**src/rtl/mux3_rr_arbiter.sv**
```systemverilog
// Round-robin owner of the mux_3to1 select: one requester at a time, grant one cycle after request.
// A beat is out_valid && out_ready; a stall freezes grant, sel and the burst count.
module mux3_rr_arbiter #(
    parameter int MAX_BEATS = 4,
    parameter int CNT_W     = 3
) (
    input  logic       clk,
    input  logic       rst_n,
    input  logic [2:0] req,
    input  logic [2:0] last,
    input  logic       out_ready,
    output logic [1:0] sel,
    output logic [2:0] grant,
    output logic       out_valid,
    output logic       busy
);

    typedef enum logic {
        IDLE  = 1'b0,
        GRANT = 1'b1
    } state_t;

    state_t           state;
    logic [1:0]       rr_ptr;
    logic [CNT_W-1:0] count;

    logic [1:0] owner;
    logic [1:0] arb_ptr;
    logic [1:0] winner;
    logic       req_any;
    logic       owner_req;
    logic       owner_last;
    logic       beat;
    logic       cap_hit;
    logic       rel;

    function automatic logic [1:0] inc3(input logic [1:0] p);
        return (p == 2'd2) ? 2'd0 : p + 2'd1;
    endfunction

    function automatic logic [2:0] onehot(input logic [1:0] idx);
        logic [2:0] oh;
        case (idx)
            2'd0:    oh = 3'b001;
            2'd1:    oh = 3'b010;
            default: oh = 3'b100;
        endcase
        return oh;
    endfunction

    // Priority order p, p+1, p+2 (mod 3); only meaningful when req != 0.
    function automatic logic [1:0] pick(input logic [2:0] r, input logic [1:0] p);
        logic [1:0] c0;
        logic [1:0] c1;
        logic [1:0] c2;
        c0 = p;
        c1 = inc3(c0);
        c2 = inc3(c1);
        if (r[c0])
            return c0;
        else if (r[c1])
            return c1;
        else
            return c2;
    endfunction

    // sel always tracks grant, so it doubles as the owner index.
    assign owner      = sel;
    assign req_any    = |req;
    assign owner_req  = req[owner];
    assign owner_last = last[owner];
    assign out_valid  = |(grant & req);
    assign busy       = (state == GRANT);
    assign beat       = out_valid & out_ready;
    assign cap_hit    = (count == CNT_W'(MAX_BEATS - 1));
    assign rel        = (state == GRANT) && (!owner_req || (beat && (owner_last || cap_hit)));

    // On release the pointer has already moved past the owner for this cycle's pick.
    assign arb_ptr = (state == GRANT) ? inc3(owner) : rr_ptr;
    assign winner  = pick(req, arb_ptr);

    always_ff @(posedge clk or negedge rst_n) begin
        if (!rst_n) begin
            state  <= IDLE;
            grant  <= 3'b000;
            sel    <= 2'b00;
            count  <= '0;
            rr_ptr <= 2'd0;
        end else begin
            case (state)
                IDLE: begin
                    if (req_any) begin
                        state <= GRANT;
                        grant <= onehot(winner);
                        sel   <= winner;
                        count <= '0;
                    end
                end
                GRANT: begin
                    if (rel) begin
                        rr_ptr <= inc3(owner);
                        count  <= '0;
                        if (req_any) begin
                            grant <= onehot(winner);
                            sel   <= winner;
                        end else begin
                            state <= IDLE;
                            grant <= 3'b000;
                        end
                    end else if (beat) begin
                        count <= count + CNT_W'(1);
                    end
                end
                default: begin
                    state <= IDLE;
                    grant <= 3'b000;
                end
            endcase
        end
    end

endmodule

```
**config.mk**
```make
export PLATFORM = asap7
export DESIGN_NAME = mux3_rr_arbiter
export DESIGN_NICKNAME = d
export VERILOG_FILES = /design/src/rtl/mux3_rr_arbiter.sv
export SDC_FILE = /design/constraint.sdc
export NUM_CORES = 1
export LEC_CHECK = 0
export BUFFER_PORTS_ARGS = -buffer_cell BUFx2_ASAP7_75t_R
export CAP_MARGIN = 30
export CORE_MARGIN = 1
export CORE_UTILIZATION = 40
export CORNER = BC
export DETAILED_ROUTE_END_ITERATION = 12
export PLACE_DENSITY = 0.59
export SYNTH_ARGS = -nofsm -noshare
export SYNTH_HDL_FRONTEND = slang
export SYNTH_SLANG_ARGS = --single-unit
```
**constraint.sdc**
```tcl
# times in ps, capacitances in fF
create_clock -name clk -period 210 [get_ports clk]
set_clock_uncertainty 5 [all_clocks]
set_input_delay 0 -clock clk [delete_from_list [all_inputs] [get_ports clk]]
set_output_delay 0 -clock clk [all_outputs]
set_load 10 [all_outputs]
```
### After elaboration in Yosys (flattened, before gate mapping)

Index checks and enable logic that the tools add are counted.

* output and inout bits: 7
* register bits: 11
* word-level logic and storage cells: 63

* magnitude comparators: 3
* $add $sub $neg: 4
* mux-type cells: 29
* bitwise logic cells: 3
* equal/unequal tests: 8
* reduce and logical (&&, ||, !) cells: 11

Operator list (number)
* 3-bit two-way mux: 6
* 3-bit one-hot mux with 2 select lines: 3
* 2-bit two-way mux: 8
* 2-bit by 3-bit less-than comparator with 1-bit output, second input constant: 3
* 1-bit binary-select mux with 2-bit select: 4
* 2-bit by 1-bit adder with 2-bit output, second input constant: 3
* 2-bit equality test, second input constant: 3
* 1-bit two-way mux: 6
* 2-bit AND reduction: 3
* 3-bit OR reduction: 2
* 2-bit one-hot mux with 2 select lines: 1
* 3-bit by 1-bit adder with 3-bit output, second input constant: 1
* 3-bit bitwise AND: 1
* 3-bit by 2-bit equality test with 1-bit output, second input constant: 1
* 3-bit by 1-bit inequality test with 1-bit output, second input constant: 1
* 2-bit by 1-bit equality test with 1-bit output, second input constant: 1
* 1-bit logical AND: 2
* 2-bit zero test: 1
* 1-bit logical OR: 2
* 2-bit by 1-bit inequality test with 1-bit output, second input constant: 1
* 2-bit inequality test, second input constant: 1
* 1-bit one-hot mux with 2 select lines: 1
* 1-bit bitwise AND: 1
* 1-bit zero test: 1
* 1-bit inverter: 1

### Depth between registers and ports, before layout

Gate-level depths: netlist of run 1.

* depth in word-level cells: 14
* gate-level depth with buffers: 8

### Worst setup path after synthesis of run 1

OpenSTA, ideal clock, no wires.

* path type: flip-flop to flip-flop
* start point: register grant[0]
* end point: register grant[0]
* arrival: 195.9 ps
* setup time: 14.9 ps
* path buffers: 2
* data required time: 190.1 ps
* period minus slack after synthesis: 215.7 ps
* setup slack: -5.7 ps
* stages on the path, launching flop included: 9
* path through: DFFASRHQNx1 -> INVx2 -> AO222x2 -> BUFx6f -> AND2x4 -> AO21x1 -> BUFx6f -> OAI21x1 -> AO32x2

* cells in the longest elaborated chain, start to end: 8

Ends and longest elaborated chain
* start: declaration: RTL line 13 `output logic [2:0] grant,`
* start signal: assignment: RTL line 94 `grant <= onehot(winner);`
* start signal: assignment: RTL line 104 `grant <= onehot(winner);`
* 3-bit bitwise AND: RTL line 72 `assign out_valid = |(grant & req);`
* 3-bit OR reduction: RTL line 72
* net out_valid: RTL line 14 `output logic out_valid,`
* 1-bit bitwise AND: RTL line 74 `assign beat = out_valid & out_ready;`
* 1-bit logical AND: RTL line 76 `assign rel = (state == GRANT) && (!owner_req || (beat && (owner_last || cap_hit)));`
* 1-bit logical OR: RTL line 76
* 1-bit logical AND: RTL line 76
* 2-bit by 1-bit inequality test with 1-bit output (no source line)
* 2-bit AND reduction (no source line)

The timed path passes the listed nets, and every way through them passes these cells.
A chain may end at the register's enable or synchronous reset.

### Worst setup path in the final report of run 1

* start point: register sel[1]
* end point: register count[0]

* cells in the longest elaborated chain, start to end: 8
* elaborated cells on any way between the ends: 13

Ends and longest elaborated chain
* start: declaration: RTL line 12 `output logic [1:0] sel,`
* start signal: assignment: RTL line 95 `sel <= winner;`
* start signal: assignment: RTL line 105 `sel <= winner;`
* 1-bit binary-select mux with 2-bit select: RTL line 71 `assign owner_last = last[owner];`
* 1-bit two-way mux (not written as such): RTL line 71
* 1-bit logical OR: RTL line 76
* 1-bit logical AND: RTL line 76
* 1-bit logical OR (*): RTL line 76
* 1-bit logical AND (*): RTL line 76
* 3-bit two-way mux or 3-bit by 1-bit inequality test with 1-bit output (tied branches)
* 3-bit one-hot mux with 2 select lines or 2-bit AND reduction (tied branches)
* end signal: assignment: RTL line 111 `count <= count + CNT_W'(1);`
* end: declaration: RTL line 25 `logic [CNT_W-1:0] count;`

Every way passes the cells marked *; elsewhere a longest branch is shown, timed or not. The select of a mux whose other input is x is not followed.

==> metrics list, run 1 <==
- After floorplanning, the core was sized to cover 26.9 µm².
- Global-route wire length before repair: 338 µm
- Internal power comes to roughly 0.00031 W.
* Arrival time of data at the critical path endpoint: 215 ps
* Path depth of the worst reg2reg path: 7
- Worst-Skew Late Latency: 30 ps
- The post-route netlist has 41.5% of its cells at a drive strength greater than 1.
* Critical path startpoint: sel[1]$_DFFE_PN0P_
- Top_reg_cell synth: DFFASRHQNx1_ASAP7_75t_R
- The worst register-to-register path ends at count[0]$_DFFE_PN0P_.
- Final global-route overflow total: 0
- In this run the power density over the cells is 39800 nW/µm².
* Worst-case hold path end point: busy$_DFF_PN0_
- Actual slew at the worst max-slew pin: 60.1 ps
- DR WL/cell: 1.32 µm
- Y dimension of the die: 7.30 µm
- Global routing M4 resource utilization: 1.87%
- Before CTS, the worst setup slack after placement is roughly 1.9 ps.
- Overall Global Routing Usage: approximately 5.2%
* Part of the power in combinational logic: 63.7%
- Detail Placement HPWL: ~170 µm
- Number of DRC markers in iteration 0: 18
- Using the TritonRoute via totals, the vias-per-cell ratio works out to 5.53.
- The multi-input combinational cells in the finished layout cover a total of 5.66 µm².
* Vias: 862
* Min-delay src: req[2]
- The finished cells cover roughly 15 µm².
- Seq/Total Area, Yosys: 37.1%
- Run status: complete, no violations
- Once placement finished, the instance area stood at 13.6 µm².
- The average instance in the mapped netlist occupies 0.135 µm².
- During I/O placement, the number of pins put on the boundary was 16.
- The synthesized design contains 11 register bits.
- The root buffer cell chosen for the clock tree is BUFx2_ASAP7_75t_R.
- Hold violation total from the final report: 0
- Of all cell types, the one taking the most synthesized area is DFFASRHQNx1_ASAP7_75t_R.
- Counting the fill cells in the layout gives roughly 170.
* Maximum net fanout on the critical path: 7
- Sequential power share: between 20% and 30%
- Entering global routing, the biggest net connects 12 pins.
- Total instance count after detailed placement: 145
* Total CTS buffers: 3
- The final layout contains roughly 130 nets.
* Worst vdd rail ir drop: 14.6 mV
* Post-synth top cells: AO21x1_ASAP7_75t_R (11), DFFASRHQNx1_ASAP7_75t_R (11), INVx1_ASAP7_75t_R (7), NAND2x1_ASAP7_75t_R (7), NOR2x1_ASAP7_75t_R (5)
- For this run, global-route usage on M2 was measured as 11.6%.
* Startpoint type of the worst setup path: flip-flop
- The die covers 53.3 µm².
* Most heavily used metal layer in global routing: M2
* Initial core utilization: 41.8%
* Slack of the worst reg-to-reg path: 7 ps
- Buffers placed on the I/O ports in this run total 15.
- Crit path time final: 203 ps
* Top cell type's share of synthesized area: 37.1%
* Clock-pin slew on the worst setup and hold paths: ~16 ps
* Achievable clock frequency: about 4900 MHz
- Global placement routability congestion: 0.492
- Hold path depth: 2
* Total number of placement rows: 19
- Instance count of the mapped netlist: just over 80
- The critical path in this run is classified as reg -> reg.
* Vias in the first global route: 800
- Relative to the synthesized area, the layout overhead comes to 29.8%.
- The floorplan step set the die width to 7.30 µm.
- TritonCTS built the clock tree.
- Setup violations remaining at the end of the flow were counted as 0.
- Ys async rst share: 100%
- Max Slew Vio Count: 0
* Sw Ratio: 46.6%
- Clock tree synthesis found a total of 11 sinks.
- 0 antenna diodes ended up in the layout.
- Routing usage on M3: 9.93%
- Power spent charging and discharging nets: 0.000270 W
- Count of synthesis-stage warnings from yosys: 1
- Once detail routing completed, the nets flagged for antenna violations numbered 0.
- Tcrit/Tclk final: 96.6%
* Worst Setup End Kind: flip-flop
- Unrepaired setup endpoints after global routing: no
* Maximum level of the CTS H-tree: 1
- Data on the critical path is required at its endpoint by approximately 220 ps.
- The startpoint identified for the worst register-to-register timing path is sel[1]$_DFFE_PN0P_.
- Across the whole layout, storage elements account for 4.17 µm².
- Clock power share: 13.7%
- In the final timing run, aggregate negative setup slack is 0 ps.
- The analysis attributes to cell leakage a power of ~7.0 nW.
* Final Non-Filler Cells: 156
- Combined area of all synthesized cells: 11.2 µm²
* Hold WC Path Type: in -> reg
- Core Util, Final: 54.3%
* Number of violations of the max-capacitance limit: 0
- Count of different cell masters after synthesis: 29
- Max_slew headroom: 81.2%
* Maximum buffer depth of the clock tree: 2
- For this run, design rule violations remaining after detail routing come to 0.
- First-pass detailed-route iteration total: 2
* Total detailed-routing wirelength: 206 µm
- Setup slack closes at 7.14 ps.
- After synthesis, the cell types taking the most area are DFFASRHQNx1_ASAP7_75t_R (37%), AO21x1_ASAP7_75t_R (8.6%), NAND2x1_ASAP7_75t_R (5.4%), BUFx6f_ASAP7_75t_R (3.9%), NOR2x1_ASAP7_75t_R (3.9%).
sequential cells by signal (all words and copies together), names as in the netlist:
register  flops
rr_ptr        2
grant         3
busy          1
count         3
sel           2
through the flow:
step / hold slack, ps / total power, W
floorplan: -21.9 / 0.000458
global placement: -0.600 / 0.000493
detailed placement: -0.885 / 0.000494
CTS: 0.121 / 0.000582
global route: 1.20 / 0.000600
finish: 0.509 / 0.000581
power by group through the flow:
stage                     Sequential, W  Combinational (W)   Clock, W
final                          0.000131           0.000370  0.0000796
after global routing           0.000133           0.000385  0.0000820
after CTS                      0.000131           0.000370  0.0000804
after detailed placement       0.000134           0.000360          0
after global placement         0.000134           0.000360          0
after floorplan                0.000130           0.000328          0
logic make-up after synthesis:
logic type / share of synthesized area, %
AOI/OAI and AO/OA: 29.8
buffers and inverters: 12.3
DFF: 37.1
other: 0.389
and+or+nand+nor: 20.4
what timing repair did:
item / 4_1_cts / 5_1_grt
setup buffers: 1 / 0
setup endpoints to repair: 2 / 2
hold buffers: 6 / 0
endpoints found under the hold margin: 14 / 0
gates resized for setup: 0 / 1
gates cloned: 0 / 0
how the worst max path moves through the flow:
stage                                 to  slack [ps]  depth (start not counted)
floorplan           grant[0]$_DFFE_PN0P_        -0.8                          8
global placement    count[0]$_DFFE_PN0P_           4                          7
detailed placement  count[0]$_DFFE_PN0P_           2                          7
CTS                 count[0]$_DFFE_PN0P_           1                          7
global route        count[0]$_DFFE_PN0P_           4                          7
finish              count[0]$_DFFE_PN0P_           7                          7
critical path: stages (launching register included):
cell and delay, ps:
DFFASRHQNx1_ASAP7_75t_R 59, AND2x2_ASAP7_75t_R 24, AO21x1_ASAP7_75t_R 16, AO21x1_ASAP7_75t_R 18, AO21x2_ASAP7_75t_R 25, BUFx3_ASAP7_75t_R 19, NOR2x1_ASAP7_75t_R 8, AO22x2_ASAP7_75t_R 17
cells in the final DEF (no fill, tap or decap):
cell,n
TIEHIx1_ASAP7_75t_R,11
OR2x2_ASAP7_75t_R,1
OR3x1_ASAP7_75t_R,4
AO222x2_ASAP7_75t_R,1
AO21x2_ASAP7_75t_R,1
AOI21x1_ASAP7_75t_R,2
AO32x2_ASAP7_75t_R,2
AO21x1_ASAP7_75t_R,10
INVx2_ASAP7_75t_R,2
OA211x2_ASAP7_75t_R,1
NAND2x1_ASAP7_75t_R,7
OAI21x1_ASAP7_75t_R,2
AND4x1_ASAP7_75t_R,3
AOI211x1_ASAP7_75t_R,2
INVx6_ASAP7_75t_R,1
DFFASRHQNx1_ASAP7_75t_R,11
INVx3_ASAP7_75t_R,3
AO22x2_ASAP7_75t_R,1
BUFx3_ASAP7_75t_R,5
AND2x2_ASAP7_75t_R,2
BUFx12_ASAP7_75t_R,1
AO32x1_ASAP7_75t_R,2
INVx1_ASAP7_75t_R,7
AO211x2_ASAP7_75t_R,1
BUFx2_ASAP7_75t_R,24
AND2x4_ASAP7_75t_R,1
OA21x2_ASAP7_75t_R,2
AOI221x1_ASAP7_75t_R,1
AND3x1_ASAP7_75t_R,2
NOR2x1_ASAP7_75t_R,5
area by class of cell:
| cell class | instances | share of cell area, % |
|---|---|---|
| Multi-Input combinational cell | 53 | 38.8 |
| Sequential cell | 11 | 28.6 |
| Timing Repair Buffer | 26 | 13.5 |
| Tap cell | 38 | 7.59 |
| Inverter | 13 | 5.19 |
| Tie cell | 11 | 3.30 |
| Clock buffer | 4 | 3.10 |
layer usage:
layer	routed length, µm	part of all wire [%]
M5	6	2.9
M3	94	46
M7	0	0
M2	82	40
M6	0	0
M4	23	11
Power figures use the tool's default switching activity.
==> run 2: changes to the inputs <==
--- a/config.mk
+++ b/config.mk
@@ -11,7 +11,7 @@
 export CORE_UTILIZATION = 40
 export CORNER = BC
 export DETAILED_ROUTE_END_ITERATION = 12
-export PLACE_DENSITY = 0.59
+export PLACE_DENSITY_LB_ADDON = 0.08
 export SYNTH_ARGS = -nofsm -noshare
 export SYNTH_HDL_FRONTEND = slang
 export SYNTH_SLANG_ARGS = --single-unit
==> run 2 against run 1 <==
Cell count is 0.64% higher. Routed wire length is 8.7% higher. First-iteration DRC count grew to 2.8 times the previous value. Critical path depth stayed put. Critical endpoint unchanged. Largest power group unchanged. Highest routed layer unchanged.
==> metrics list, run 2 (same netlist as run 1, synthesis figures left out) <==
* Total CTS buffers: 3 (unchanged)
* Total detailed-routing wirelength: 224 µm (+8.7%)
- Pin count of the biggest net entering global routing: 12 (unchanged)
- The total power draw came to 0.000584 W (+0.48%).
- The die width came to 7.30 µm (unchanged).
- Worst-case hold path end point: sel[0]$_DFFE_PN0P_
- Maximum level of the CTS H-tree: 1 (unchanged)
- Worst Setup Slack post-DPL: 2.86 ps (+0.923 ps)
- Global-route wire length before repair: 377 µm (+12%)
- The number of cells on the worst reg-to-reg path came to 7 (unchanged).
- Maximum buffer depth of the clock tree: 2 (unchanged)
* Ports: 16 (unchanged)
- The slack of the critical path came to 6.14 ps (-1.00 ps).
* Vias: 874 (+1.4%)
* Crit path time final: 204 ps (+1.00 ps)
- The effective utilization at floorplan came to 41.8% (unchanged).
- Origin of the critical flop-to-flop path: sel[1]$_DFFE_PN0P_
* Crit path required time: 223 ps (about the same)
* Instance area at placement: 13.7 µm² (+0.64%)
- Crit path buf inv count: 1 (unchanged)
- Setup violators final: 0 (unchanged)
* Achievable clock frequency: 4910 MHz (-0.49%)
* Hold WC Path Type: in -> reg
- The total power divided by cell area was 39800 nW/µm² (about the same).
* Count of unresolved DRC violations after routing: 0 (unchanged)
- Post-detailed-route count of antenna-violating nets: 0 (unchanged)
- Tcrit/Tclk final: 97.1% (+0.48 points)
* Detail Placement HPWL: 179 µm (+5.8%)
- Core Area: 26.9 µm² (unchanged)
- In this run the clock root is driven by a BUFx2_ASAP7_75t_R.
- The cell that appears most often on the critical path is AO21x1_ASAP7_75t_R.
* Leakage Power: 7.07 nW (+1.1%)
* Hold violation total from the final report: 0 (unchanged)
- The clock-pin slew on the worst setup and hold paths came to 18 ps (+2 ps).
* Global placement routability congestion: 0.487 (-1.1%)
- The detailed router used layers up to and including M5.
* Area of the die: 53.3 µm² (unchanged)
* Port buffer count: 15 (unchanged)
* Hold path depth: 4 (+2)
* Post-CTS setup buffer count: 0 (-1)
- The number of iterations in the first detailed-routing pass was 2 (unchanged).
* Number of antenna repair diodes: 0 (unchanged)
- In this design, the largest share of critical-path delay is due to compound AO/OA/AOI/OAI gates.
- Worst path slowest cell: DFFASRHQNx1_ASAP7_75t_R
* Number of DRC markers in iteration 0: 51 (+33)
* Clock tree from TritonCTS: built
- Fin nets: 129 (+0.78%)
- Slack of the worst reg-to-reg path: 6 ps (about the same)
* Overall Global Routing Usage: 5.73% (+0.52 points)
- The flow ran to the end, and the final reports show no timing, DRC or antenna violations.
- Arrival time of data at the critical path endpoint: 217 ps (+2 ps)
- Min-delay src: req[0]
- The count of standard-cell rows came to 19 (unchanged).
* Routed wire length on M3: 107 µm (+14%)
* Number of violations of the max-capacitance limit: 0 (unchanged)
* M4 routed wirelength: 12 µm (-48%)
- Maximum net fanout on the critical path: 8 (+1)
- The height of the die came to 7.30 µm (unchanged).
- The largest registers in the layout are count (3), grant (3).
- Commonest non-fill, non-tap cells in the layout: BUFx2_ASAP7_75t_R (25), DFFASRHQNx1_ASAP7_75t_R (11), TIEHIx1_ASAP7_75t_R (11), AO21x1_ASAP7_75t_R (10)
- The total grt overflow is 0 (unchanged).
* Worst-Skew Late Latency: 31 ps (about the same)
- Startpoint type of the worst setup path: flip-flop
- DR WL/cell: 1.43 µm (+8.0%)
* Vias per cell: 5.57 (+0.75%)
- Wire length on M2: 95 µm (+16%)
* Unrepaired setup endpoints after global routing: no
* Vias in the first global route: 853 (+6.6%)
- The biggest cell delay along the critical path came to 61 ps (+2 ps).
- Leaving out fill and tap cells, the most frequent cell in the layout is BUFx2_ASAP7_75t_R.
* Reg2reg end: count[0]$_DFFE_PN0P_
- Max Slew Vio Count: 0 (unchanged)
- Actual slew at the worst max-slew pin: 55.6 ps (-4.45 ps)
- Worst Setup End Kind: flip-flop
* Cells along the critical path: AND2x2, AO21x1, AO21x1, AO21x2, BUFx3, NOR2x1, AO22x2
* Worst vdd rail ir drop: 17.8 mV (+22%)
- The final cell area excluding filler cells is 14.7 µm² (+0.50%).
- The clock net sink count is 11 (unchanged).
- Crit Path Class: reg -> reg
- Area growth syn-to-layout: 30.5%
- The worst-case headroom to the max-slew limit was 82.6% (+1.4 points).
* Fraction of layout instances using a drive strength above 1: 42.0% (+0.49 points)
## run 2: worst max-delay path by stage
| stage | slack (ps) | cells past startpoint | endpoint | from |
|---|---|---|---|---|
| after floorplan | -0.8 | 8 | grant[0]$_DFFE_PN0P_ | grant[0]$_DFFE_PN0P_ |
| after global placement | 4 | 7 | count[0]$_DFFE_PN0P_ | sel[1]$_DFFE_PN0P_ |
| after detailed placement | 3 | 7 | count[0]$_DFFE_PN0P_ | sel[1]$_DFFE_PN0P_ |
| after CTS | 0.9 | 7 | count[0]$_DFFE_PN0P_ | sel[1]$_DFFE_PN0P_ |
| after global routing | 2 | 7 | count[0]$_DFFE_PN0P_ | sel[1]$_DFFE_PN0P_ |
| final | 6 | 7 | count[0]$_DFFE_PN0P_ | sel[1]$_DFFE_PN0P_ |
## run 2: layer usage
metal  global-route usage [%]  vias up
M6                          0        0
M2                       13.0      488
M1                          -      348
M4                       1.71        9
M3                       11.0       29
M5                       2.41        0
M7                          0        -
## run 2: cell type report
type                       count  area [µm²]
timing repair buffer          27        2.04
sequential                    11        4.17
tie                           11       0.481
fill                         152        12.2
inverter                      13       0.758
tap                           38        1.11
clock buffer                   4       0.452
multi-input combinational     53        5.66
## run 2: timing repair
action / CTS / global route
setup endpoints to repair: 0 / 5
hold buffers: 7 / 0
resized for setup: 0 / 1
endpoints found under the hold margin: 14 / 0
## run 2: worst min-delay path, delay by kind of cell
kind,cells,cell delay [ps]
AO/OA/AOI/OAI,2,22
buffers and inverters,1,15
AND/OR/NAND/NOR,1,14
## run 2: per-stage QoR
stage	utilization, %	hold WS, ps	TNS (ps)	cells
2_1_floorplan	-	-21.9	-1.55	93
3_3_place_gp	50.9	-0.548	0	146
3_5_place_dp	50.9	-0.930	0	146
4_1_cts	54.5	2.46	0	157
5_1_grt	54.6	3.28	0	157
6_report	54.6	2.88	0	157
## run 2: power breakdown
part	internal [W]	switching, W	total (W)
clock network	0.0000511	0.0000297	0.0000809
logic	0.000152	0.000218	0.000370
registers	0.000107	0.0000254	0.000133
==> run 3: changes to the inputs <==
--- a/config.mk
+++ b/config.mk
@@ -12,6 +12,7 @@
 export CORNER = BC
 export DETAILED_ROUTE_END_ITERATION = 12
 export PLACE_DENSITY_LB_ADDON = 0.08
+export SETUP_SLACK_MARGIN = 15.0
 export SYNTH_ARGS = -nofsm -noshare
 export SYNTH_HDL_FRONTEND = slang
 export SYNTH_SLANG_ARGS = --single-unit
==> run 3 against run 2 <==
First-iteration DRC count shrank 59%. Fmax up 3.9%. Register-to-register slack better by 8 ps. Final area increased by 2.4%. Critical endpoint unchanged. Highest routed layer unchanged. Critical path depth up 1. Critical path type unchanged. Global-route usage fell by 0.34 points.
==> metrics list, run 3 (same netlist as run 1, synthesis figures left out) <==
- Buffer cell driving the clock tree root: BUFx2_ASAP7_75t_R
* Clock tree from TritonCTS: built
- The worst setup path is of the reg -> reg kind.
* Count of unresolved DRC violations after routing: 0 (unchanged)
* Layout filler cell count: 160 (+5.3%)
- Tcrit/Tclk final: 93.5% (-3.6 points)
- Power spent charging and discharging nets: 0.000276 W (+0.99%)
* Origin of the critical flop-to-flop path: sel[1]$_DFFE_PN0P_
* Part of the power in combinational logic: 69.9% (+6.5 points)
- The most critical setup path has its startpoint at sel[1]$_DFFE_PN0P_.
- The total power draw came to 0.000590 W (+1.1%).
- Final instance area: 15.0 µm² (+2.4%)
- Port buffer count: 15 (unchanged)
* Post-route worst hold slack: 0.897 ps (-1.99 ps)
* Clock power share: 8.9% (-5.0 points)
- The wire length of the first global-routing pass came to 356 µm (-5.6%).
- The shortest period the worst path allows was 196 ps (-7.60 ps).
- Leaving out fill and tap cells, the most frequent cell in the layout is BUFx2_ASAP7_75t_R.
* Worst-Skew Late Latency: 29 ps (about the same)
* Core Area: 26.9 µm² (unchanged)
- Arrival time of data at the critical path endpoint: 208 ps (-9 ps)
- The number of DRC markers in iteration 0 was 21 (-59%).
- The final net count came to 134 (+3.9%).
* Vias in the first global route: 859 (+0.70%)
- The die width came to 7.30 µm (unchanged).
* First-pass detailed-route iteration total: 2 (unchanged)
* Wire length on M2: 84 µm (-12%)
* Overall Global Routing Usage: 5.39% (-0.34 points)
- DR WL/cell: 1.30 µm (-9.1%)
* Power per standard cell area: 39300 nW/µm² (-1.3%)
* Worst Setup End Kind: flip-flop
* Area taken by flip-flops and latches: 4.17 µm² (unchanged)
* Sink Count: 11 (unchanged)
* Ports: 16 (unchanged)
- The internal power was 0.000314 W (+1.2%).
- Number of violations of the max-capacitance limit: 0 (unchanged)
- Max_slew headroom: 82.8% (+0.19 points)
* Leakage Power: 7.31 nW (+3.4%)
- Area growth syn-to-layout: 33.6%
- Leading registers by flop count: count (3), grant (3)
- The worst hold path begins at req[2].
- The min-delay analysis places its worst path in the category in -> reg.
- Area of combinational cells with multiple inputs: 5.66 µm² (unchanged)
- Total Neg Setup Slack: 0 ps (unchanged)
- Initial core utilization: 41.8% (unchanged)
* Achievable clock frequency: 5100 MHz (+3.9%)
* Fraction of layout instances using a drive strength above 1: 44.4% (+2.3 points)
* Vias per cell: 5.29 (-5.0%)
- Maximum level of the CTS H-tree: 1 (unchanged)
* Area of the die: 53.3 µm² (unchanged)
* Global placement routability congestion: 0.483 (-0.64%)
* M4 routed wirelength: 19 µm (+58%)
* Instance area at placement: 13.7 µm² (unchanged)
- The height of the die was 7.30 µm (unchanged).
- The worst setup path is launched from a flip-flop.
* Crit path required time: 221 ps (-2 ps)
- The total grt overflow was 0 (unchanged).
* Sequential power share: 21.2% (-1.5 points)
* Core Util, Final: 55.9% (+1.3 points)
- The final max-slew violation count came to 0 (unchanged).
* Run status: complete, no violations
* Clock-pin slew on the worst setup and hold paths: 16 ps (-2 ps)
- The peak fanout along the critical path came to 5 (-3).
- The aggregate routed wire length is 210 µm (-6.3%).
- Post-detailed-route count of antenna-violating nets: 0 (unchanged)
- Total number of placement rows: 19 (unchanged)
* Pin count of the biggest net entering global routing: 12 (unchanged)
* Maximum buffer depth of the clock tree: 2 (unchanged)
- Number of antenna repair diodes: 0 (unchanged)
- The switching portion of total power came to 46.7% (about the same).
- The total via count after detailed routing was 857 (-1.9%).
- Setup violators final: 0 (unchanged)
* Unrepaired setup endpoints after global routing: yes
- Actual slew at the worst max-slew pin: 55.0 ps (-0.597 ps)
- Total CTS buffers: 3 (unchanged)
- Detail Placement HPWL: 168 µm (-5.7%)
* Worst vdd rail ir drop: 16.4 mV (-7.7%)
- Commonest non-fill, non-tap cells in the layout: BUFx2_ASAP7_75t_R (25), DFFASRHQNx1_ASAP7_75t_R (11), TIEHIx1_ASAP7_75t_R (11), AO21x1_ASAP7_75t_R (10), BUFx3_ASAP7_75t_R (10)
- Routed wire length on M3: 99 µm (-7.5%)
* Hold violation total from the final report: 0 (unchanged)
-- run 3: cell types whose count changed in the layout (fill, tap and decap cells not counted) --
| cell | before | now |
|---|---|---|
| BUFx3_ASAP7_75t_R | 5 | 10 |
| BUFx6f_ASAP7_75t_R | 0 | 1 |
| BUFx12_ASAP7_75t_R | 1 | 0 |
-- run 3: stage by stage --
stage,setup slack [ps],std cells
finish,13.7,162
global placement,4.07,146
global route,10.7,162
floorplan,-0.688,93
CTS,13.7,159
detailed placement,2.16,146
-- run 3: routing by layer --
metal	track usage [%]	vias to the layer above	part of all wire [%]
M1	-	358	-
M2	11.7	447	40
M3	10.6	43	47
M4	1.87	9	9.0
M5	2.24	0	3.3
M6	0	0	0
M7	0	-	0
-- run 3: repair_timing --
| action | CTS | global route |
|---|---|---|
| resized for setup | 2 | 0 |
| hold buffers | 6 | 0 |
| setup endpoints to repair | 7 | 8 |
| setup buffers | 3 | 3 |
| pin swaps | 5 | 5 |
| cloned | 0 | 0 |
| endpoints found under the hold margin | 14 | 0 |
-- run 3: worst paths after layout --
check / end / slack (ps) / cells past startpoint
worst min-delay path: busy$_DFF_PN0_ / 0.9 / 2
min in group asynchronous: rr_ptr[1]$_DFFE_PN0P_ / 10 / 5
worst max-delay path: count[0]$_DFFE_PN0P_ / 14 / 8
worst min register to register: rr_ptr[1]$_DFFE_PN0P_ / 45 / 2
worst max register to register: count[0]$_DFFE_PN0P_ / 14 / 8
max in group asynchronous: grant[1]$_DFFE_PN0P_ / 178 / 5
-- run 3: area by class of cell --
cell class / instances / share of cell area [%]
clock buffer: 4 / 1.94
sequential: 11 / 27.8
inverter: 13 / 5.05
tap: 38 / 7.38
timing repair buffer: 32 / 17.0
multi-input combinational: 53 / 37.7
tie: 11 / 3.20
-- run 3: power groups by stage --
stage	Clock (W)	Combinational [W]	Sequential, W
after detailed placement	0	0.000365	0.000134
final	0.0000523	0.000413	0.000125
after CTS	0.0000530	0.000400	0.000125
after global routing	0.0000556	0.000430	0.000126
after global placement	0	0.000366	0.000134
after floorplan	0	0.000328	0.000130
-- run 3: critical path, stage by stage, from the launching register on --
cell	delay, ps
DFFASRHQNx1_ASAP7_75t_R	44
BUFx3_ASAP7_75t_R	16
NAND2x1_ASAP7_75t_R	5
OA211x2_ASAP7_75t_R	26
OR3x1_ASAP7_75t_R	21
AO21x2_ASAP7_75t_R	25
BUFx6f_ASAP7_75t_R	17
NOR2x1_ASAP7_75t_R	6
AO22x2_ASAP7_75t_R	16
